Note: the PDK is modified. The flow below ran on ASAP7 with modified .lib files, in which the cells' delays, pin capacitances and power were randomly rescaled. The results are therefore not those of the original ASAP7. The other PDK files (.lef, .gds, wire RC) are unchanged.

File: src/rtl/rhd2000_pkg.sv
// Shared definitions for the RHD2000 SPI master, the rhd2000_dm data model and their benches:
// FSM state encoding, command opcodes and a command-word builder.
package rhd2000_pkg;

    typedef enum logic [2:0] {
        IDLE  = 3'd0,
        SETUP = 3'd1,
        LOW   = 3'd2,
        HIGH  = 3'd3,
        HOLD  = 3'd4,
        GAP   = 3'd5
    } spi_state_e;

    localparam logic [1:0] CONVERT   = 2'b00;
    localparam logic [7:0] CALIBRATE = 8'b0101_0101;
    localparam logic [7:0] CLEAR     = 8'b0110_1010;
    localparam logic [1:0] WRITE     = 2'b10;
    localparam logic [1:0] READ      = 2'b11;

    function automatic logic [15:0] build_cmd(input logic [1:0] opcode,
                                              input logic [5:0] addr,
                                              input logic [7:0] data);
        return {opcode, addr, data};
    endfunction

endpackage

File: src/rtl/rhd2000_cmd_history.sv
// Shift history of issued commands; the oldest entry is the command whose result
// the chip returns in the current transaction.
module rhd2000_cmd_history #(
    parameter int PIPE_DEPTH = 2
) (
    input  logic        clk,
    input  logic        rst,
    input  logic        push,
    input  logic [15:0] cmd,
    output logic [15:0] oldest,
    output logic        filled
);

    localparam int                FILL_W   = $clog2(PIPE_DEPTH + 1);
    localparam logic [FILL_W-1:0] FILL_MAX = FILL_W'(PIPE_DEPTH);

    logic [15:0]       hist_r [PIPE_DEPTH];
    logic [FILL_W-1:0] fill_r;

    // History shift and saturating fill count.
    always_ff @(posedge clk or posedge rst) begin
        if (rst) begin
            for (int i = 0; i < PIPE_DEPTH; i++) begin
                hist_r[i] <= 16'h0000;
            end
            fill_r <= {FILL_W{1'b0}};
        end else if (push) begin
            hist_r[0] <= cmd;
            for (int i = 1; i < PIPE_DEPTH; i++) begin
                hist_r[i] <= hist_r[i-1];
            end
            if (fill_r != FILL_MAX) begin
                fill_r <= fill_r + FILL_W'(1);
            end
        end
    end

    assign oldest = hist_r[PIPE_DEPTH-1];
    assign filled = (fill_r >= FILL_MAX);

endmodule

File: src/rtl/rhd2000_spi_master.sv
// SPI mode-0 master for RHD2000-class chips: one 16-bit command per frame, captured
// MISO word returned tagged with the command that produced it.
module rhd2000_spi_master
    import rhd2000_pkg::*;
#(
    parameter int CLK_DIV        = 2,
    parameter int CS_HIGH_CYCLES = 8,
    parameter int PIPE_DEPTH     = 2
) (
    input  logic        clk,
    input  logic        reset,
    input  logic        cmdValid,
    output logic        cmdReady,
    input  logic [15:0] cmdData,
    output logic        rspValid,
    output logic [15:0] rspData,
    output logic [15:0] rspCmd,
    output logic        rspCmdValid,
    output logic        busy,
    output logic        nCs,
    output logic        sClk,
    output logic        mosi,
    input  logic        miso
);

    localparam int               CNT_MAX   = (CLK_DIV > CS_HIGH_CYCLES) ? CLK_DIV : CS_HIGH_CYCLES;
    localparam int               CNT_W     = $clog2(CNT_MAX + 1);
    localparam logic [CNT_W-1:0] CNT_ZERO  = {CNT_W{1'b0}};
    localparam logic [CNT_W-1:0] CNT_ONE   = CNT_W'(1);
    localparam logic [CNT_W-1:0] DIV_LAST  = CNT_W'(CLK_DIV - 1);
    localparam logic [CNT_W-1:0] GAP_LAST  = CNT_W'(CS_HIGH_CYCLES - 1);
    localparam logic [4:0]       BITS_LAST = 5'd16;

    spi_state_e       state_r, state_nxt;
    logic [CNT_W-1:0] cnt_r, cnt_nxt;
    logic [4:0]       bit_r, bit_nxt;
    logic [15:0]      shift_r, shift_nxt;
    logic [15:0]      cmd_r, cmd_nxt;
    logic [15:0]      rx_r, rx_nxt;
    logic             ncs_nxt, sclk_nxt, mosi_nxt;
    logic             rsp_fire_s;
    logic             div_done_s, gap_done_s;
    logic [15:0]      hist_oldest_s;
    logic             hist_filled_s;

    assign div_done_s = (cnt_r == DIV_LAST);
    assign gap_done_s = (cnt_r == GAP_LAST);

    // Next-state and next-pin-value logic; pins are registered so they change on state entry.
    always_comb begin
        state_nxt  = state_r;
        cnt_nxt    = cnt_r;
        bit_nxt    = bit_r;
        shift_nxt  = shift_r;
        cmd_nxt    = cmd_r;
        rx_nxt     = rx_r;
        ncs_nxt    = nCs;
        sclk_nxt   = sClk;
        mosi_nxt   = mosi;
        rsp_fire_s = 1'b0;
        case (state_r)
            IDLE: begin
                cnt_nxt = CNT_ZERO;
                if (cmdValid && cmdReady) begin
                    state_nxt = SETUP;
                    bit_nxt   = 5'd0;
                    shift_nxt = cmdData;
                    cmd_nxt   = cmdData;
                    rx_nxt    = 16'h0000;
                    ncs_nxt   = 1'b0;
                    sclk_nxt  = 1'b0;
                    mosi_nxt  = cmdData[15];
                end else begin
                    state_nxt = IDLE;
                end
            end
            SETUP: begin
                if (div_done_s) begin
                    state_nxt = LOW;
                    cnt_nxt   = CNT_ZERO;
                end else begin
                    cnt_nxt = cnt_r + CNT_ONE;
                end
            end
            LOW: begin
                if (div_done_s) begin
                    state_nxt = HIGH;
                    cnt_nxt   = CNT_ZERO;
                    sclk_nxt  = 1'b1;
                    rx_nxt    = {rx_r[14:0], miso};
                    bit_nxt   = bit_r + 5'd1;
                end else begin
                    cnt_nxt = cnt_r + CNT_ONE;
                end
            end
            HIGH: begin
                if (div_done_s) begin
                    cnt_nxt  = CNT_ZERO;
                    sclk_nxt = 1'b0;
                    if (bit_r == BITS_LAST) begin
                        state_nxt = HOLD;
                    end else begin
                        // falling edge: present the next command bit
                        state_nxt = LOW;
                        shift_nxt = {shift_r[14:0], 1'b0};
                        mosi_nxt  = shift_r[14];
                    end
                end else begin
                    cnt_nxt = cnt_r + CNT_ONE;
                end
            end
            HOLD: begin
                if (div_done_s) begin
                    state_nxt  = GAP;
                    cnt_nxt    = CNT_ZERO;
                    ncs_nxt    = 1'b1;
                    mosi_nxt   = 1'b0;
                    rsp_fire_s = 1'b1;
                end else begin
                    cnt_nxt = cnt_r + CNT_ONE;
                end
            end
            GAP: begin
                if (gap_done_s) begin
                    state_nxt = IDLE;
                    cnt_nxt   = CNT_ZERO;
                end else begin
                    cnt_nxt = cnt_r + CNT_ONE;
                end
            end
            default: begin
                state_nxt = IDLE;
                cnt_nxt   = CNT_ZERO;
                ncs_nxt   = 1'b1;
                sclk_nxt  = 1'b0;
                mosi_nxt  = 1'b0;
            end
        endcase
    end

    // FSM state, datapath and pin registers.
    always_ff @(posedge clk or posedge reset) begin
        if (reset) begin
            state_r  <= IDLE;
            cnt_r    <= CNT_ZERO;
            bit_r    <= 5'd0;
            shift_r  <= 16'h0000;
            cmd_r    <= 16'h0000;
            rx_r     <= 16'h0000;
            nCs      <= 1'b1;
            sClk     <= 1'b0;
            mosi     <= 1'b0;
            cmdReady <= 1'b0;
            busy     <= 1'b0;
        end else begin
            state_r  <= state_nxt;
            cnt_r    <= cnt_nxt;
            bit_r    <= bit_nxt;
            shift_r  <= shift_nxt;
            cmd_r    <= cmd_nxt;
            rx_r     <= rx_nxt;
            nCs      <= ncs_nxt;
            sClk     <= sclk_nxt;
            mosi     <= mosi_nxt;
            cmdReady <= (state_nxt == IDLE);
            busy     <= (state_nxt != IDLE);
        end
    end

    // Response registers, loaded as the frame closes (history read before this frame's push).
    always_ff @(posedge clk or posedge reset) begin
        if (reset) begin
            rspValid    <= 1'b0;
            rspData     <= 16'h0000;
            rspCmd      <= 16'h0000;
            rspCmdValid <= 1'b0;
        end else begin
            rspValid <= rsp_fire_s;
            if (rsp_fire_s) begin
                rspData     <= rx_r;
                rspCmd      <= hist_oldest_s;
                rspCmdValid <= hist_filled_s;
            end
        end
    end

    rhd2000_cmd_history #(
        .PIPE_DEPTH(PIPE_DEPTH)
    ) u_history (
        .clk    (clk),
        .rst    (reset),
        .push   (rsp_fire_s),
        .cmd    (cmd_r),
        .oldest (hist_oldest_s),
        .filled (hist_filled_s)
    );

endmodule
File: config.mk
export PLATFORM = asap7
export DESIGN_NAME = rhd2000_spi_master
export DESIGN_NICKNAME = d
export VERILOG_FILES = /design/src/rtl/rhd2000_pkg.sv /design/src/rtl/rhd2000_cmd_history.sv /design/src/rtl/rhd2000_spi_master.sv
export SDC_FILE = /design/constraint.sdc
export NUM_CORES = 1
export LEC_CHECK = 0
export ABC_AREA = 0
export BC_NLDM_LIB_FILES = /design/modified/asap7sc7p5t_AO_RVT_FF_nldm_211120.lib /design/modified/asap7sc7p5t_INVBUF_RVT_FF_nldm_220122.lib /design/modified/asap7sc7p5t_OA_RVT_FF_nldm_211120.lib /design/modified/asap7sc7p5t_SIMPLE_RVT_FF_nldm_211120.lib /design/modified/asap7sc7p5t_SEQ_RVT_FF_nldm_220123.lib
export BUFFER_PORTS_ARGS = -buffer_cell BUFx3_ASAP7_75t_R
export CAP_MARGIN = 20
export CORE_MARGIN = 1.2
export CORE_UTILIZATION = 35
export CORNER = BC
export DETAILED_ROUTE_END_ITERATION = 10
export GPL_ROUTABILITY_DRIVEN = 1
export PLACE_DENSITY = 0.55
export REMOVE_ABC_BUFFERS = 1
export SLEW_MARGIN = 40
export SYNTH_ARGS = -nofsm -noshare
export SYNTH_HDL_FRONTEND = slang
export SYNTH_SLANG_ARGS = --single-unit
File: constraint.sdc
# times in ps, capacitances in fF
create_clock -name clk -period 515 [get_ports clk]
set_clock_uncertainty 15 [all_clocks]
set_input_delay 103 -clock clk [delete_from_list [all_inputs] [get_ports clk]]
set_output_delay 103 -clock clk [all_outputs]
set_load 2 [all_outputs]
File: asap7_excerpts/config.mk
# Excerpt of asap7/config.mk
# A value set with ?= is a default, which the design's own settings replace.
export DONT_USE_CELLS          = *x1p*_ASAP7* *xp*_ASAP7*
export DONT_USE_CELLS          += SDF* ICG*
export MIN_ROUTING_LAYER       ?= M2
export MIN_CLK_ROUTING_LAYER   ?= M4
export MAX_ROUTING_LAYER       ?= M7
File: asap7_excerpts/tech.lef
# Excerpt of asap7/lef/asap7_tech_1x_201209.lef
LAYER M2
  TYPE ROUTING ;
  DIRECTION HORIZONTAL ;
  WIDTH 0.018 ;
  PITCH 0.045 0.036 ;
END M2
LAYER M3
  TYPE ROUTING ;
  DIRECTION VERTICAL ;
  PITCH 0.036 ;
  WIDTH 0.018 ;
END M3
LAYER M4
  TYPE ROUTING ;
  DIRECTION HORIZONTAL ;
  PITCH 0.048 ;
  WIDTH 0.024 ;
END M4
LAYER M5
  TYPE ROUTING ;
  DIRECTION VERTICAL ;
  PITCH 0.048 ;
  WIDTH 0.024 ;
END M5
LAYER M6
  TYPE ROUTING ;
  DIRECTION HORIZONTAL ;
  PITCH 0.064 ;
  WIDTH 0.032 ;
END M6
LAYER M7
  TYPE ROUTING ;
  DIRECTION VERTICAL ;
  PITCH 0.064 ;
  WIDTH 0.032 ;
  TYPE ROUTING ;
  DIRECTION VERTICAL ;
END M7
# Excerpt of asap7/lef/asap7sc7p5t_28_R_1x_220121a.lef
SITE asap7sc7p5t
  CLASS CORE ;
  SIZE 0.054 BY 0.270 ;
END asap7sc7p5t
File: asap7_excerpts/setRC.tcl
# Excerpt of asap7/setRC.tcl
# kohm/um and fF/um, for estimates until the routed wires are extracted.
set_layer_rc -layer M2 -resistance 4.62311E-02 -capacitance 1.84542E-01
set_layer_rc -layer M3 -resistance 3.63251E-02 -capacitance 1.53955E-01
set_layer_rc -layer M4 -resistance 2.03083E-02 -capacitance 1.89434E-01
set_layer_rc -layer M5 -resistance 1.93005E-02 -capacitance 1.71593E-01
set_layer_rc -layer M6 -resistance 1.18619E-02 -capacitance 1.76146E-01
set_layer_rc -layer M7 -resistance 1.25311E-02 -capacitance 1.47030E-01
set_wire_rc -signal -resistance 3.23151E-02 -capacitance 1.73323E-01
set_wire_rc -clock -resistance 5.13971E-02 -capacitance 1.44549E-01
File: asap7_excerpts/modified/cells.lib
/* modified .lib (not the original values) */
/* Excerpt of the modified library that the flow read. Cells: for some kinds of gate, the type with
   the most total area after synthesis of the first run. Some cells of the worst setup path after
   layout of the first run are included. Some of that path's arcs have their delay table, with only
   the index points near the path's slews and loads. Of an arc's conditions, only those that set its
   delay on the path are kept. Further tables are examples, with their first few index points only.
   All files have the units and conditions of the first. Other cells, attributes and tables are
   omitted. */
/* /design/modified/asap7sc7p5t_AO_RVT_FF_nldm_211120.lib (modified) */
library (asap7sc7p5t_AO_RVT_FF_nldm_211120) {
  delay_model : table_lookup;
  capacitive_load_unit (1,ff);
  leakage_power_unit : "1pW";
  time_unit : "1ps";
  voltage_unit : "1V";
  input_threshold_pct_fall : 50;
  input_threshold_pct_rise : 50;
  nom_voltage : 0.77;
  output_threshold_pct_fall : 50;
  output_threshold_pct_rise : 50;
  slew_lower_threshold_pct_fall : 10;
  slew_lower_threshold_pct_rise : 10;
  slew_upper_threshold_pct_fall : 90;
  slew_upper_threshold_pct_rise : 90;
  lu_table_template (delay_template_7x7_x1) {
    variable_1 : input_net_transition;
    variable_2 : total_output_net_capacitance;
  }
  cell (AO32x1_ASAP7_75t_R) {
    area : 0.11664;
    pin (Y) {
      direction : output;
      function : "(A1 * A2 * A3) + (B1 * B2)";
      timing () {
        related_pin : "A2";
        timing_sense : positive_unate;
        timing_type : combinational;
        when : "(A1 * A3 * !B1 * !B2)";
        cell_rise (delay_template_7x7_x1) {
          index_1 ("80, 160, 320");
          index_2 ("0.72, 1.44, 2.88");
          values ( \
            "34.1113, 37.4504, 43.138", \
            "40.4435, 44.0083, 49.8408", \
            "47.3539, 51.3304, 57.6007" \
          );
        }
      }
    }
    pin (A1) {
      direction : input;
      capacitance : 0.50034;
    }
    pin (A2) {
      direction : input;
      capacitance : 0.422763;
    }
    pin (A3) {
      direction : input;
      capacitance : 0.465703;
    }
    pin (B1) {
      direction : input;
      capacitance : 0.437318;
    }
    pin (B2) {
      direction : input;
      capacitance : 0.39878;
    }
  }
  cell (AOI21x1_ASAP7_75t_R) {
    area : 0.11664;
    leakage_power () {
      value : 140.579;
    }
    pin (Y) {
      direction : output;
      function : "(!A1 * !B) + (!A2 * !B)";
    }
    pin (A1) {
      direction : input;
      capacitance : 1.11581;
    }
    pin (A2) {
      direction : input;
      capacitance : 0.980793;
    }
    pin (B) {
      direction : input;
      capacitance : 1.11746;
    }
  }
}
/* /design/modified/asap7sc7p5t_INVBUF_RVT_FF_nldm_220122.lib (modified) */
library (asap7sc7p5t_INVBUF_RVT_FF_nldm_211120) {
  lu_table_template (delay_template_7x7_x1) {
    variable_1 : input_net_transition;
    variable_2 : total_output_net_capacitance;
  }
  cell (BUFx12f_ASAP7_75t_R) {
    area : 0.26244;
    leakage_power () {
      value : 861.069;
    }
    pin (Y) {
      direction : output;
      function : "A";
      timing () {
        related_pin : "A";
        timing_sense : positive_unate;
        timing_type : combinational;
        cell_rise (delay_template_7x7_x1) {
          index_1 ("5, 10, 20");
          index_2 ("5.76, 11.52, 23.04");
          values ( \
            "15.5357, 17.9901, 22.2338", \
            "17.5429, 19.9919, 24.2319", \
            "20.8274, 23.3046, 27.5625" \
          );
        }
      }
    }
    pin (A) {
      direction : input;
      capacitance : 2.99201;
    }
  }
  cell (INVx1_ASAP7_75t_R) {
    area : 0.04374;
    leakage_power () {
      value : 67.8417;
    }
    pin (Y) {
      direction : output;
      function : "!A";
      timing () {
        related_pin : "A";
        timing_sense : negative_unate;
        timing_type : combinational;
        cell_rise (delay_template_7x7_x1) {
          index_1 ("5, 10");
          index_2 ("0.72, 1.44");
          values ( \
            "4.16993, 5.75549", \
            "5.35659, 7.10565" \
          );
        }
      }
    }
    pin (A) {
      direction : input;
      capacitance : 0.574321;
    }
  }
}
/* /design/modified/asap7sc7p5t_OA_RVT_FF_nldm_211120.lib (modified) */
library (asap7sc7p5t_OA_RVT_FF_nldm_211120) {
  lu_table_template (delay_template_7x7_x1) {
    variable_1 : input_net_transition;
    variable_2 : total_output_net_capacitance;
  }
  power_lut_template (power_template_7x7_x1) {
    variable_1 : input_transition_time;
    variable_2 : total_output_net_capacitance;
  }
  cell (OA21x2_ASAP7_75t_R) {
    area : 0.10206;
    leakage_power () {
      value : 185.877;
    }
    pin (Y) {
      direction : output;
      function : "(A1 * B) + (A2 * B)";
      timing () {
        related_pin : "A1";
        timing_sense : positive_unate;
        timing_type : combinational;
        cell_rise (delay_template_7x7_x1) {
          index_1 ("5, 10");
          index_2 ("1.44, 2.88, 5.76");
          values ( \
            "22.2499, 25.85, 32.0164", \
            "24.329, 27.9298, 34.0915" \
          );
        }
      }
      internal_power () {
        related_pin : "B";
        when : "(!A1 * A2)";
        rise_power (power_template_7x7_x1) {
          index_1 ("5, 10");
          index_2 ("1.44, 2.88");
          values ( \
            "0.256476, 0.268345", \
            "0.249507, 0.260588" \
          );
        }
      }
    }
    pin (A1) {
      direction : input;
      capacitance : 0.772946;
    }
    pin (A2) {
      direction : input;
      capacitance : 0.810612;
    }
    pin (B) {
      direction : input;
      capacitance : 0.795401;
    }
  }
}
/* /design/modified/asap7sc7p5t_SIMPLE_RVT_FF_nldm_211120.lib (modified) */
library (asap7sc7p5t_SIMPLE_RVT_FF_nldm_250407) {
  lu_table_template (delay_template_7x7) {
    variable_1 : input_net_transition;
    variable_2 : total_output_net_capacitance;
  }
  power_lut_template (power_template_7x7) {
    variable_1 : input_transition_time;
    variable_2 : total_output_net_capacitance;
  }
  cell (AND2x2_ASAP7_75t_R) {
    area : 0.08748;
    cell_leakage_power : 139.826;
    leakage_power () {
      value : 139.826;
    }
    pin (Y) {
      direction : output;
      function : "(A * B)";
      timing () {
        related_pin : "A";
        timing_sense : positive_unate;
        timing_type : combinational;
        cell_rise (delay_template_7x7) {
          index_1 ("5, 10");
          index_2 ("1.44, 2.88, 5.76");
          values ( \
            "13.3404, 15.6247, 19.5651", \
            "14.2309, 16.513, 20.4482" \
          );
        }
      }
    }
    pin (A) {
      direction : input;
      capacitance : 0.605114;
    }
    pin (B) {
      direction : input;
      capacitance : 0.617402;
    }
  }
  cell (NAND2x1_ASAP7_75t_R) {
    area : 0.08748;
    cell_leakage_power : 154.078;
    leakage_power () {
      value : 154.078;
    }
    pin (Y) {
      direction : output;
      function : "(!A) + (!B)";
      internal_power () {
        related_pin : "B";
        rise_power (power_template_7x7) {
          index_1 ("5, 10, 20");
          index_2 ("0.72, 1.44, 2.88");
          values ( \
            "0.235683, 0.257677, 0.277802", \
            "0.214957, 0.234039, 0.256235", \
            "0.207629, 0.219045, 0.23436" \
          );
        }
      }
    }
    pin (A) {
      direction : input;
      capacitance : 0.938713;
    }
    pin (B) {
      direction : input;
      capacitance : 0.940078;
    }
  }
  cell (NAND2x2_ASAP7_75t_R) {
    area : 0.1458;
    pin (Y) {
      direction : output;
      function : "(!A) + (!B)";
      timing () {
        related_pin : "A";
        timing_sense : negative_unate;
        timing_type : combinational;
        cell_rise (delay_template_7x7) {
          index_1 ("80, 160");
          index_2 ("23.04, 46.08");
          values ( \
            "52.2141, 77.6471", \
            "70.5403, 100.833" \
          );
        }
      }
    }
    pin (A) {
      direction : input;
      capacitance : 1.82621;
    }
    pin (B) {
      direction : input;
      capacitance : 1.93293;
    }
  }
  cell (NOR2x1_ASAP7_75t_R) {
    area : 0.08748;
    cell_leakage_power : 74.7728;
    leakage_power () {
      value : 74.7728;
    }
    pin (Y) {
      direction : output;
      function : "(!A * !B)";
      timing () {
        related_pin : "A";
        timing_sense : negative_unate;
        timing_type : combinational;
        cell_rise (delay_template_7x7) {
          index_1 ("5, 10");
          index_2 ("0.72, 1.44, 2.88");
          values ( \
            "6.24663, 7.9858, 11.3874", \
            "7.36866, 9.16334, 12.5819" \
          );
        }
      }
    }
    pin (A) {
      direction : input;
      capacitance : 1.20928;
    }
    pin (B) {
      direction : input;
      capacitance : 1.22565;
    }
  }
  cell (OR2x2_ASAP7_75t_R) {
    area : 0.08748;
    cell_leakage_power : 119.615;
    leakage_power () {
      value : 119.615;
    }
    pin (Y) {
      direction : output;
      function : "(A) + (B)";
    }
    pin (A) {
      direction : input;
      capacitance : 0.660237;
    }
    pin (B) {
      direction : input;
      capacitance : 0.657848;
    }
  }
  cell (OR5x1_ASAP7_75t_R) {
    area : 0.11664;
    pin (Y) {
      direction : output;
      function : "(A) + (B) + (C) + (D) + (E)";
      timing () {
        related_pin : "A";
        timing_sense : positive_unate;
        timing_type : combinational;
        cell_fall (delay_template_7x7) {
          index_1 ("80, 160");
          index_2 ("11.52, 23.04, 46.08");
          values ( \
            "57.5676, 79.2702, 121.459", \
            "66.478, 88.3931, 130.857" \
          );
        }
      }
    }
    pin (A) {
      direction : input;
      capacitance : 0.652441;
    }
    pin (B) {
      direction : input;
      capacitance : 0.60085;
    }
    pin (C) {
      direction : input;
      capacitance : 0.598545;
    }
    pin (D) {
      direction : input;
      capacitance : 0.599012;
    }
    pin (E) {
      direction : input;
      capacitance : 0.645896;
    }
  }
  cell (TIEHIx1_ASAP7_75t_R) {
    area : 0.04374;
    cell_leakage_power : 1.02917;
    leakage_power () {
      value : 1.02917;
    }
    pin (H) {
      direction : output;
      function : "1";
    }
  }
  cell (XNOR2x2_ASAP7_75t_R) {
    area : 0.16038;
    cell_leakage_power : 260.877;
    leakage_power () {
      value : 260.877;
    }
    pin (Y) {
      direction : output;
      function : "(A * B) + (!A * !B)";
      timing () {
        related_pin : "A";
        timing_sense : non_unate;
        timing_type : combinational;
        cell_rise (delay_template_7x7) {
          index_1 ("5, 10");
          index_2 ("1.44, 2.88, 5.76");
          values ( \
            "15.5515, 17.252, 20.3051", \
            "16.418, 18.1226, 21.1727" \
          );
        }
      }
    }
    pin (A) {
      direction : input;
      capacitance : 1.13635;
    }
    pin (B) {
      direction : input;
      capacitance : 1.06506;
    }
  }
}
/* /design/modified/asap7sc7p5t_SEQ_RVT_FF_nldm_220123.lib (modified) */
library (asap7sc7p5t_SEQ_RVT_FF_nldm_220123) {
  lu_table_template (delay_template_7x7) {
    variable_1 : input_net_transition;
    variable_2 : total_output_net_capacitance;
  }
  power_lut_template (passive_power_template_7x1) {
    variable_1 : input_transition_time;
  }
  cell (DFFASRHQNx1_ASAP7_75t_R) {
    area : 0.37908;
    leakage_power () {
      value : 310.794;
    }
    pin (QN) {
      direction : output;
      function : "IQN";
      timing () {
        related_pin : "CLK";
        timing_sense : non_unate;
        timing_type : rising_edge;
        cell_fall (delay_template_7x7) {
          index_1 ("10, 20");
          index_2 ("11.52, 23.04");
          values ( \
            "84.4791, 116.344", \
            "87.7019, 119.561" \
          );
        }
      }
    }
    pin (CLK) {
      direction : input;
      capacitance : 0.508184;
      internal_power () {
        when : "(!D * !RESETN * !SETN * !QN)";
        rise_power (passive_power_template_7x1) {
          index_1 ("5, 10");
          values ( \
            "0.31443, 0.30988" \
          );
        }
      }
    }
    pin (D) {
      direction : input;
      capacitance : 0.629663;
    }
    pin (RESETN) {
      direction : input;
      capacitance : 0.810938;
    }
    pin (SETN) {
      direction : input;
      capacitance : 1.1761;
    }
    ff (IQN,IQNN) {
      clear : "!SETN";
      clocked_on : "CLK";
      next_state : "!D";
      preset : "!RESETN";
    }
  }
}
# results with the modified .lib
# Word level (Yosys, flattened, before mapping)
# Index checks and enable logic that the tools add are counted.
# op_classes
addsub,3
n_mux,32
n_eq_ne,14
magnitude_cmp,1
bitwise,3
n_reduce_logical,17
# op_table
op,count
2-to-1 mux 15 bit,3
2-to-1 mux 16 bit,2
case mux 16 bit (2 select lines),1
case mux 15 bit (2 select lines),1
2-to-1 mux 3 bit,6
case mux 3 bit (6 select lines),1
"!= test 2 bit, second input constant",6
2-to-1 mux 5 bit,2
case mux 5 bit (2 select lines),1
2-to-1 mux 1 bit,9
2-to-1 mux 4 bit,2
case mux 1 bit (4 select lines),2
case mux 4 bit (2 select lines),1
AND reduction 4 bit,2
OR reduction 4 bit,2
"equality test 3 x 2 -> 1 bit, second input constant",2
"equality test 3 bit, second input constant",2
logical NOT 3 bit,2
AND reduction 3 bit,2
OR reduction 3 bit,2
"adder 5 x 1 -> 5 bit, second input constant",1
"equality test 5 bit, second input constant",1
AND reduction 5 bit,1
"adder 4 x 1 -> 4 bit, second input constant",1
11 further kinds,15
# totals
regBits,132
input_bits,20

# Depth between registers and ports, before layout
# Gate-level depths: netlist of the first run.
# depth
depth_word,5
depth_mapped,9

# Hierarchy
# From an unflattened synthesis of the first run, not the netlist that was laid out.
# hier_totals
hier_cells,588
area_unflattened_um2,91.212
# by_module_without_submodules
module,n_inst,area_each_um2,cells_each,seq_area_each_um2
rhd2000_spi_master,1,68.424,442,37.150
rhd2000_cmd_history,1,22.789,146,12.889

# Least setup slack after synthesis of the first run
# Ideal clock, no wire load.
# synth_timing
path_kind,input-to-reg
startpoint,input port cmdValid
endpoint,register cmd_r[0]
path_buffers,2
setup_ps,17.2
t_required_ps,482.8
cell_stages,6
path_slack_ps,258.6
t_arrival_ps,224.2
cell_sequence,INVx1 OR3x1 BUFx3 BUFx2 NAND2x1 OA21x2
# synth_between
elab_chain_len,2
# synth_rtl
element,line_no,rtl
start: declaration,rhd2000_spi_master.sv:12,"input logic cmdValid,"
logical AND 1 bit,rhd2000_spi_master.sv:64,if (cmdValid && cmdReady) begin
AND reduction 2 bit (no source line),--,
end signal: assignment,rhd2000_spi_master.sv:160,cmd_r <= cmd_nxt;
end: declaration,rhd2000_spi_master.sv:38,"logic [15:0] cmd_r, cmd_nxt;"
# No other way between the ends.
# A chain may end at the register's enable or synchronous reset.

# Worst setup path after layout of the first run
# layout_timing
startpoint,register state_r[1]
endpoint,register bit_r[3]
# layout_between
elab_chain_len,3
# layout_rtl
element,line_no,rtl
start: declaration,rhd2000_spi_master.sv:34,"spi_state_e state_r, state_nxt;"
start signal: assignment,rhd2000_spi_master.sv:156,state_r <= state_nxt;
equality test 3 x 2 -> 1 bit or logical NOT 3 bit (tied branches),rhd2000_spi_master.sv:61,case (state_r)
!= test 2 bit (no source line) or nonzero test 2 bit (tied branches),--,
AND reduction 3 bit (no source line),--,
end signal: assignment,rhd2000_spi_master.sv:158,bit_r <= bit_nxt;
end: declaration,rhd2000_spi_master.sv:36,"logic [4:0] bit_r, bit_nxt;"
# Parallel ways exist; a longest one is shown, timed or not.

# The excerpt's cells in the synthesized netlist of the first run
# synth_cell_usage
lib_cell,count,total_area_um2
DFFASRHQNx1,132,50.039
NAND2x1,69,6.036
OA21x2,58,5.919
AOI21x1,44,5.132
AND2x2,43,3.762
INVx1,54,2.362
BUFx12f,7,1.837
OR2x2,14,1.225
AO32x1,5,0.583
NOR2x1,5,0.437
XNOR2x2,2,0.321
NAND2x2,2,0.292
OR5x1,1,0.117
TIEHIx1,1,0.044
types not in the excerpt (19),102,11.329
all cells,539,89.434

# Slew, load and delay along the final worst setup path of the first run
# With extracted wires. A load is pins plus wire; the timer also models wire resistance, so a delay can differ from the table's value at that load.
# layout_path_start
path_kind,reg-to-reg
launch_clk_at_ps,87.6
# layout_arcs
lib_cell,arc,edge_in_out,wire_delay_in_ps,in_slew_ps,fanout,load_cap_fF,cell_delay_ps
DFFASRHQNx1,CLK -> QN,rise -> fall,0.0,15.6,15,13.64,91.1
OR5x1,A -> Y,fall -> fall,2.6,93.6,20,32.58,94.7
NAND2x2,A -> Y,fall -> rise,5.9,143.1,17,24.91,66.6
AO32x1,A2 -> Y,rise -> rise,7.9,94.9,1,0.72,35.3
# layout_path_end
t_arrival_ps,391.8
t_required_ps,569.5
path_slack_ps,177.7

# results with the modified .lib
==> run summary, run 1 <==
status -> complete, no violations
Clock Pin Slew Worst Setup and Hold Paths -> 16 ps
drt first pass iters -> 3
Yosys cell types -> 33
fmax -> 2960 MHz
number of DRC markers in iteration 0 -> 74
Synth warnings -> 1
Worst slew margin -> 0.479
post-synth top area cell -> DFFASRHQNx1
largest net degree at the start of global routing -> 102
Routed Antenna Nets -> 0
Post-Syn Instances -> 539
fin nets -> 738
hold slack final -> 20.5 ps
CP peak stage delay -> 95 ps
Final Hold Vio Count -> 0
Leak -> 89.2 nW
DP Worst Slack -> 193 ps
RePlAce Congestion -> 0.528
number of global-route vias before repair -> 5058
FF+latch count, synth -> 132
post-CTS setup buffers -> 0
Max-Cap Viols -> 0
hold crit path type -> in -> reg
mean area per synthesized cell -> 0.166 um2
CP Launch Type -> register
share of cells above drive strength 1 -> 0.304
top cell type's share of synthesized area -> 0.560
TritonCTS clock tree -> built
synth top area cells -> DFFASRHQNx1, NAND2x1, OA21x2
clock tree root driver cell -> BUFx4
Final Util -> 0.423
Synth top cells by count -> DFFASRHQNx1, NAND2x1, OA21x2, INVx1, AOI21x1
Area Overhead vs Synth -> 18.0%
Via-to-Cell Ratio -> 6.30
placed wire-length estimate -> 986 um
fin crit share -> 0.655
Die Height -> 18.4 um
Post-Syn Area -> 89.4 um2
Setup violations, final -> 0
CTS H-Tree Depth -> 4
Slew Limit Fails -> 0
overall power -> 1.48 mW
CP max-delay cell -> OR5x1
later-pin clock latency in the skew report -> 88 ps
slew of the pin with the lowest slew margin -> 167 ps
cts hold-fix bufs -> 0
DRC Markers -> 0
min Tclk post-route -> 337 ps
die width -> 18.4 um
crit path DAT -> 392 ps
GRT Total Usage -> 0.0563
first-pass GRT wire length -> 2.52 mm
die area -> 338 um2
DRT Wirelength -> 1.51 mm
crit-path max FO -> 20
worst path bufs/invs -> 0
maximum vdd drop -> 4160 uV
PwrDens -> 14000 mW/mm2
num rows -> 58
vias -> 5333
most frequent cell after synthesis -> DFFASRHQNx1
Port Buf Inserts -> 58
asr flop ratio synth -> 1.00
post-cts resize count -> 0
Std-Cell Core Area -> 249 um2
Post-synth top flop -> DFFASRHQNx1
Setup WS post-layout -> 178 ps
CP required -> 570 ps
initial core utilization -> 0.359
critical-path cell list -> OR5x1 -> NAND2x2 -> AO32x1
Crit path max-delay family -> simple AND/OR/NAND/NOR gates
grt total ovfl -> 0
Antenna Cells -> 0
RSZ-0062 raised after global routing -> false
Crit. End Element -> register
clock sinks -> 132
CTS max path bufs -> 2
number of buffers created by CTS -> 17
routed len/inst -> 1.79 um
WS Path Type -> reg -> reg
post-synthesis sequential area ratio -> 0.560
setup_tns -> 0 ps
Top-Level Pins -> 59
-- per-layer routing --
layer | track usage | up-vias | wire, um
M7 | 0 | - | 0
M6 | 0 | 0 | 0
M5 | 0.0184 | 0 | 46
M4 | 0.0195 | 51 | 97
M3 | 0.109 | 201 | 750
M2 | 0.130 | 3085 | 619
M1 | - | 1996 | -
-- report_power, final --
| part | switching [mW] | internal, mW | leakage (nW) | total [mW] |
|---|---|---|---|---|
| sequential | 0.0953 | 0.392 | 23.1 | 0.487 |
| clock | 0.163 | 0.459 | 9.51 | 0.623 |
| combinational | 0.177 | 0.197 | 56.6 | 0.374 |
| total | 0.435 | 1.05 | 89.2 | 1.48 |
-- cell families after synthesis --
group,after synthesis,synth area share
AND/OR/NAND/NOR,166,0.168
XOR/XNOR,4,0.00717
AO/OA/AOI/OAI,146,0.185
buffers and inverters,90,0.0805
flip-flops,132,0.560
other,1,0.000489
-- registers in the layout, indices dropped and copies added (netlist names), 2 cells and up --
signal,flops
cmd_r,16
rspCmd,16
rspData,16
rx_r,16
u_history.hist_r,16
u_history.oldest,16
shift_r,15
bit_r,5
cnt_r,4
state_r,3
u_history.fill_r,2
-- worst paths after layout --
path                                                       start                          endpoint  slack [ps]  cells past startpoint
worst max-delay path                        state_r[1]$_DFF_PP0_              bit_r[3]$_DFFE_PP0P_         178                      3
worst min-delay path                                        miso               rx_r[0]$_DFFE_PP0P_          21                      2
worst max register to register              state_r[1]$_DFF_PP0_              bit_r[3]$_DFFE_PP0P_         178                      3
worst min register to register  u_history.hist_r[19]$_DFFE_PP0P_  u_history.hist_r[19]$_DFFE_PP0P_          31                      1
max in group asynchronous                                  reset               rx_r[6]$_DFFE_PP0P_         346                      3
min in group asynchronous                                  reset            rspData[1]$_DFFE_PP0P_          24                      2
-- per-stage QoR --
step / area (um2) / instances
5_1_grt: 106 / 847
3_3_place_gp: 99.4 / 815
6_report: 106 / 847
4_1_cts: 106 / 847
2_1_floorplan: 90.5 / 636
3_5_place_dp: 99.4 / 815
-- cell type report --
class	count	area, um2
Sequential cell	132	50.0
Inverter	56	2.52
Fill cell	1198	144
Multi-Input combinational cell	316	32.1
Clock buffer	29	5.90
Clock inverter	3	0.219
Timing Repair Buffer	63	5.57
Tie cell	132	5.77
Tap cell	116	3.38
-- layout by cell type (no fill, tap or decap) --
cell type / count
INVx4: 3
AO22x1: 2
OR3x1: 6
AOI22x1: 1
OA211x2: 4
NAND3x1: 1
AND2x2: 43
INVx2: 2
INVx1: 54
OR5x1: 1
AOI21x1: 44
BUFx3: 62
BUFx4: 1
NAND2x1: 69
AO21x1: 10
AND4x1: 15
BUFx8: 7
OR2x2: 14
BUFx6f: 4
XOR2x2: 2
DFFASRHQNx1: 132
AO32x1: 5
AND3x1: 7
OR4x1: 3
XNOR2x2: 2
BUFx24: 2
BUFx10: 16
NOR2x1: 5
NAND2x2: 2
OAI21x1: 5
OA21x2: 58
AOI211x1: 2
TIEHIx1: 132
OAI22x1: 15
Power figures use the tool's default switching activity.
==> inputs of run 2 (changes only) <==
==> constraint.sdc (replaced) <==
# times in ps, capacitances in fF
create_clock -name clk -period 340 [get_ports clk]
set_clock_uncertainty 15 [all_clocks]
set_input_delay 68 -clock clk [delete_from_list [all_inputs] [get_ports clk]]
set_output_delay 68 -clock clk [all_outputs]
set_load 2 [all_outputs]
# results with the modified .lib
==> run summary, run 2 (synthesis results as in run 1) <==
drt first pass iters -> 2 (-1)
post-CTS setup buffers -> 0 (unchanged)
Leak -> 94.2 nW (+5.6%)
number of global-route vias before repair -> 5104 (+0.91%)
DRT Wirelength -> 1.49 mm (-1.5%)
Max-Cap Viols -> 0 (unchanged)
Via-to-Cell Ratio -> 6.17 (-2.1%)
Routed Antenna Nets -> 0 (unchanged)
GRT Total Usage -> 0.0558 (-0.000507)
Setup violations, final -> 0 (unchanged)
worst r2r path cells -> 6 (+3)
initial core utilization -> 0.359 (unchanged)
PwrDens -> 20000 mW/mm2 (+43%)
routed length on M3 -> 714 um (-4.8%)
vias -> 5414 (+1.5%)
overall power -> 2.20 mW (+48%)
clock tree root driver cell -> BUFx4
sequential cell area -> 50.0 um2 (unchanged)
Die Height -> 18.4 um (unchanged)
Final Util -> 0.440 (+0.0172)
CP Launch Type -> register
Area Overhead vs Synth -> 22.8%
clock sinks -> 132 (unchanged)
routed len/inst -> 1.70 um (-4.9%)
DRC Markers -> 0 (unchanged)
Clock Pin Slew Worst Setup and Hold Paths -> 18 ps (+2 ps)
CTS max path bufs -> 2 (unchanged)
RePlAce Congestion -> 0.527 (-0.34%)
TritonCTS clock tree -> built
Top-Level Pins -> 59 (unchanged)
most frequent cells in the layout -> DFFASRHQNx1, TIEHIx1, NAND2x1
maximum vdd drop -> 6670 uV (+60%)
Final Hold Vio Count -> 0 (unchanged)
num rows -> 58 (unchanged)
number of buffers created by CTS -> 17 (unchanged)
slew of the pin with the lowest slew margin -> 124 ps (-42.4 ps)
share of cells above drive strength 1 -> 0.333 (+0.0296)
Crit. End Element -> register
die area -> 338 um2 (unchanged)
hold path depth -> 3 (+1)
Slew Limit Fails -> 0 (unchanged)
wl on M2 -> 629 um (+1.6%)
crit path DAT -> 358 ps (-34 ps)
Std-Cell Core Area -> 249 um2 (unchanged)
largest net degree at the start of global routing -> 102 (unchanged)
min Tclk post-route -> 303 ps (-34.7 ps)
fin crit share -> 0.890 (+0.235)
later-pin clock latency in the skew report -> 88 ps (about the same)
crit-path max FO -> 52 (+160%)
Antenna Cells -> 0 (unchanged)
status -> complete, no violations
number of DRC markers in iteration 0 -> 170 (+130%)
area of the multi-input gates -> 32.1 um2 (unchanged)
CP required -> 395 ps (-174 ps)
fmax -> 3310 MHz (+11%)
first-pass GRT wire length -> 2.53 mm (+0.16%)
placed wire-length estimate -> 1.00 mm (+1.6%)
RSZ-0062 raised after global routing -> false
grt total ovfl -> 0 (unchanged)
DR WL M4 -> 104 um (+7.2%)
fin nets -> 769 (+4.2%)
Port Buf Inserts -> 58 (unchanged)
Filler Cells Inserted -> 1213 (+1.3%)
WS Path Type -> reg -> reg
die width -> 18.4 um (unchanged)
setup_tns -> 0 ps (unchanged)
CTS H-Tree Depth -> 4 (unchanged)
hold crit path type -> in -> reg
Worst slew margin -> 0.612 (+0.133)
-- run 2: critical path, stage by stage (launching register included) --
cell and delay [ps]:
DFFASRHQNx1 72, OR3x1 31, OR4x1 28, INVx4 8, BUFx16f 24, BUFx16f 36
OA21x2 37
-- run 2: cell type report --
type,count,area share
multi-input cells,316,0.293
clock inverters,12,0.0250
repair buffers,94,0.0779
inverters,56,0.0230
well taps,116,0.0308
flip-flops and latches,132,0.456
tie cells,132,0.0526
clock buffers,20,0.0426
-- run 2: path summary, 6_finish.rpt --
path,slack (ps),from,end
setup / recovery,37,cnt_r[0]$_DFF_PP0_,rspData[2]$_DFFE_PP0P_
hold / removal,5,cmdData[5],cmd_r[5]$_DFFE_PP0P_
setup reg to reg,37,cnt_r[0]$_DFF_PP0_,rspData[2]$_DFFE_PP0P_
hold reg to reg,31,u_history.hist_r[29]$_DFFE_PP0P_,u_history.hist_r[29]$_DFFE_PP0P_
max in group asynchronous,200,reset,rspData[15]$_DFFE_PP0P_
min in group asynchronous,13,reset,rx_r[4]$_DFFE_PP0P_
-- run 2: layer usage --
layer  vias to the layer above  global-route usage  share of wire
M1                        2058                   -              -
M2                        3088               0.138           0.42
M3                         219               0.102           0.48
M4                          49              0.0188          0.070
M5                           0              0.0171          0.028
M6                           0                   0              0
M7                           -                   0              0
-- run 2: power breakdown --
group	total [mW]	switching, mW	internal (mW)
sequential	0.732	0.139	0.592
combinational	0.582	0.272	0.310
clock	0.886	0.287	0.599
-- run 2: through the flow --
step                      area (um2)  instances  hold slack, ps  setup WS, ps
after global placement           100        823            30.8          67.9
after CTS                        109        876            1.93          60.3
after detailed placement         100        823            31.3          65.8
after floorplan                 90.5        636            29.4         -32.7
after global routing             110        878          0.0931          30.0
final                            110        878            4.79          37.4
-- run 2: timing repair --
action                    in CTS  in global routing
hold buffers                  21                  0
gates resized for setup        0                  0
hold endpoints to repair      58                  0
==> inputs of run 3 (changes only) <==
--- a/config.mk
+++ b/config.mk
@@ -14,9 +14,10 @@
 export CORNER = BC
 export DETAILED_ROUTE_END_ITERATION = 10
 export GPL_ROUTABILITY_DRIVEN = 1
+export HOLD_SLACK_MARGIN = 8.0
 export PLACE_DENSITY = 0.55
 export REMOVE_ABC_BUFFERS = 1
-export SLEW_MARGIN = 40
+export SLEW_MARGIN = 5
 export SYNTH_ARGS = -nofsm -noshare
 export SYNTH_HDL_FRONTEND = slang
 export SYNTH_SLANG_ARGS = --single-unit
==> constraint.sdc (replaced) <==
# times in ps, capacitances in fF
create_clock -name clk -period 310 [get_ports clk]
set_clock_uncertainty 15 [all_clocks]
set_input_delay 62 -clock clk [delete_from_list [all_inputs] [get_ports clk]]
set_output_delay 62 -clock clk [all_outputs]
set_load 2 [all_outputs]
# results with the modified .lib
==> run summary, run 3 (synthesis results as in run 1) <==
Worst R2R Setup Slack -> 40 ps (+2 ps)
CP required -> 367 ps (-29 ps)
clock sinks -> 132 (unchanged)
CTS max path bufs -> 2 (unchanged)
number of global-route vias before repair -> 5349 (+4.8%)
wl on M2 -> 659 um (+4.8%)
number of buffers created by CTS -> 17 (unchanged)
Top-Level Pins -> 59 (unchanged)
number of DRC markers in iteration 0 -> 130 (-24%)
first-pass GRT wire length -> 2.60 mm (+3.1%)
largest net degree at the start of global routing -> 45 (-56%)
min Tclk post-route -> 270 ps (-32.2 ps)
vias -> 5666 (+4.7%)
Final Util -> 0.447 (+0.00666)
routed len/inst -> 1.72 um (+1.1%)
clock tree root driver cell -> BUFx4
fmax -> 3700 MHz (+12%)
Top Layer Used -> M5
share of cells above drive strength 1 -> 0.359 (+0.0261)
TritonCTS clock tree -> built
routed length on M3 -> 745 um (+4.3%)
die area -> 338 um2 (unchanged)
post-layout instance area -> 112 um2 (+1.5%)
fin cells -> 909 (+3.5%)
most frequent cells in the layout -> DFFASRHQNx1, TIEHIx1, BUFx3
WS Path Type -> reg -> reg
CP peak stage delay -> 80 ps (+8 ps)
Area Overhead vs Synth -> 24.7%
Slew Limit Fails -> 0 (unchanged)
fin crit share -> 0.872 (-0.0177)
Port Buf Inserts -> 58 (unchanged)
RSZ-0062 raised after global routing -> false
Antenna Cells -> 0 (unchanged)
CP max-delay cell -> DFFASRHQNx1
crit path DAT -> 327 ps (-31 ps)
fin nets -> 800 (+4.0%)
Setup violations, final -> 0 (unchanged)
die width -> 18.4 um (unchanged)
Post-DP Area -> 101 um2 (+1.1%)
Setup WS post-layout -> 39.6 ps (+2.20 ps)
slew of the pin with the lowest slew margin -> 126 ps (+1.45 ps)
CP Launch Type -> register
DRC Markers -> 0 (unchanged)
status -> complete, no violations
Clock Pin Slew Worst Setup and Hold Paths -> 16 ps (about the same)
drt first pass iters -> 3 (+1)
PwrDens -> 22800 mW/mm2 (+14%)
Leak -> 97.2 nW (+3.1%)
Die Height -> 18.4 um (unchanged)
placed wire-length estimate -> 1.07 mm (+6.6%)
DR WL M4 -> 110 um (+5.8%)
overall power -> 2.54 mW (+16%)
Worst slew margin -> 0.607 (-0.00452)
grt total ovfl -> 0 (unchanged)
later-pin clock latency in the skew report -> 90 ps (+2 ps)
initial core utilization -> 0.359 (unchanged)
Hold EP -> shift_r[8]$_DFFE_PP0P_
Via-to-Cell Ratio -> 6.23 (+1.1%)
reg-to-reg endpoint -> u_history.fill_r[0]$_DFFE_PP0P_
hold slack final -> 10.3 ps (+5.53 ps)
GRT Total Usage -> 0.0578 (+0.00195)
num rows -> 58 (unchanged)
critical-path cell list -> INVx1 -> OR4x1 -> INVx4 -> BUFx6f -> AND3x1 -> AO21x1
maximum vdd drop -> 6130 uV (-8.1%)
RePlAce Congestion -> 0.520 (-1.3%)
post-placement cell count -> 832 (+1.1%)
hold crit path type -> in -> reg
Final Hold Vio Count -> 0 (unchanged)
CTS H-Tree Depth -> 4 (unchanged)
Hold Startpoint -> cmdData[8]
worst r2r path cells -> 6 (unchanged)
reg2reg start -> state_r[0]$_DFF_PP0_
Max-Cap Viols -> 0 (unchanged)
hold path depth -> 5 (+2)
DP Worst Slack -> 46.6 ps (-19.2 ps)
Std-Cell Core Area -> 249 um2 (unchanged)
crit-path max FO -> 44 (-15%)
setup_tns -> 0 ps (unchanged)
Routed Antenna Nets -> 0 (unchanged)
Crit. End Element -> register
DRT Wirelength -> 1.56 mm (+4.7%)
==> run 3: changes by cell type in the layout (fill, tap and decap cells not counted) <==
cell	delta
BUFx2	+24
BUFx6f	+5
INVx4	+5
BUFx3	+4
CKINVDCx5p33	-3
BUFx16f	-2
BUFx24	+2
INVx5	-2
CKINVDCx6p67	-1
CKINVDCx8	-1
==> run 3: area by class of cell <==
class	instances	area, um2
Timing Repair Buffer	125	10.7
Sequential cell	132	50.0
Clock buffer	22	5.55
Multi-Input combinational cell	316	32.1
Inverter	56	2.52
Tap cell	116	3.38
Tie cell	132	5.77
Fill cell	1263	138
Clock inverter	10	1.34
==> run 3: worst max-delay path by stage <==
stage                                       to                  from  slack [ps]  cells after the start
2_1_floorplan          rspCmdValid$_DFFE_PP0P_  state_r[2]$_DFF_PP0_         -63                      3
3_3_place_gp            shift_r[5]$_DFFE_PP0P_  state_r[1]$_DFF_PP0_          49                      5
3_5_place_dp            shift_r[8]$_DFFE_PP0P_  state_r[0]$_DFF_PP0_          47                      5
4_1_cts                 shift_r[3]$_DFFE_PP0P_  state_r[0]$_DFF_PP0_          42                      5
5_1_grt                 shift_r[8]$_DFFE_PP0P_  state_r[1]$_DFF_PP0_          30                      5
6_report       u_history.fill_r[0]$_DFFE_PP0P_  state_r[0]$_DFF_PP0_          40                      6
==> run 3: where the power goes <==
group	switching (mW)	total, mW	internal (mW)
Combinational	0.311	0.678	0.367
Sequential	0.148	0.798	0.650
Clock	0.299	1.07	0.770
==> run 3: worst max-delay path, delay by kind of cell, from the launching register on <==
family | cells | cell delay (ps)
AO/OA/AOI/OAI | 1 | 14
buffers and inverters | 3 | 84
flip-flops | 1 | 80
AND/OR/NAND/NOR | 2 | 47
==> run 3: timing repair <==
item                                    in CTS  in global routing
resized for setup                            0                  0
setup buffers                                0                  0
endpoints found under the hold margin       73                  8
hold buffers                                37                  8
endpoints found under the setup margin       0                  0
==> run 3: metal layers <==
| metal | track usage | vias to the layer above |
|---|---|---|
| M1 | - | 2120 |
| M2 | 0.139 | 3245 |
| M3 | 0.109 | 255 |
| M4 | 0.0193 | 46 |
| M5 | 0.0172 | 0 |
| M6 | 0 | 0 |
| M7 | 0 | - |
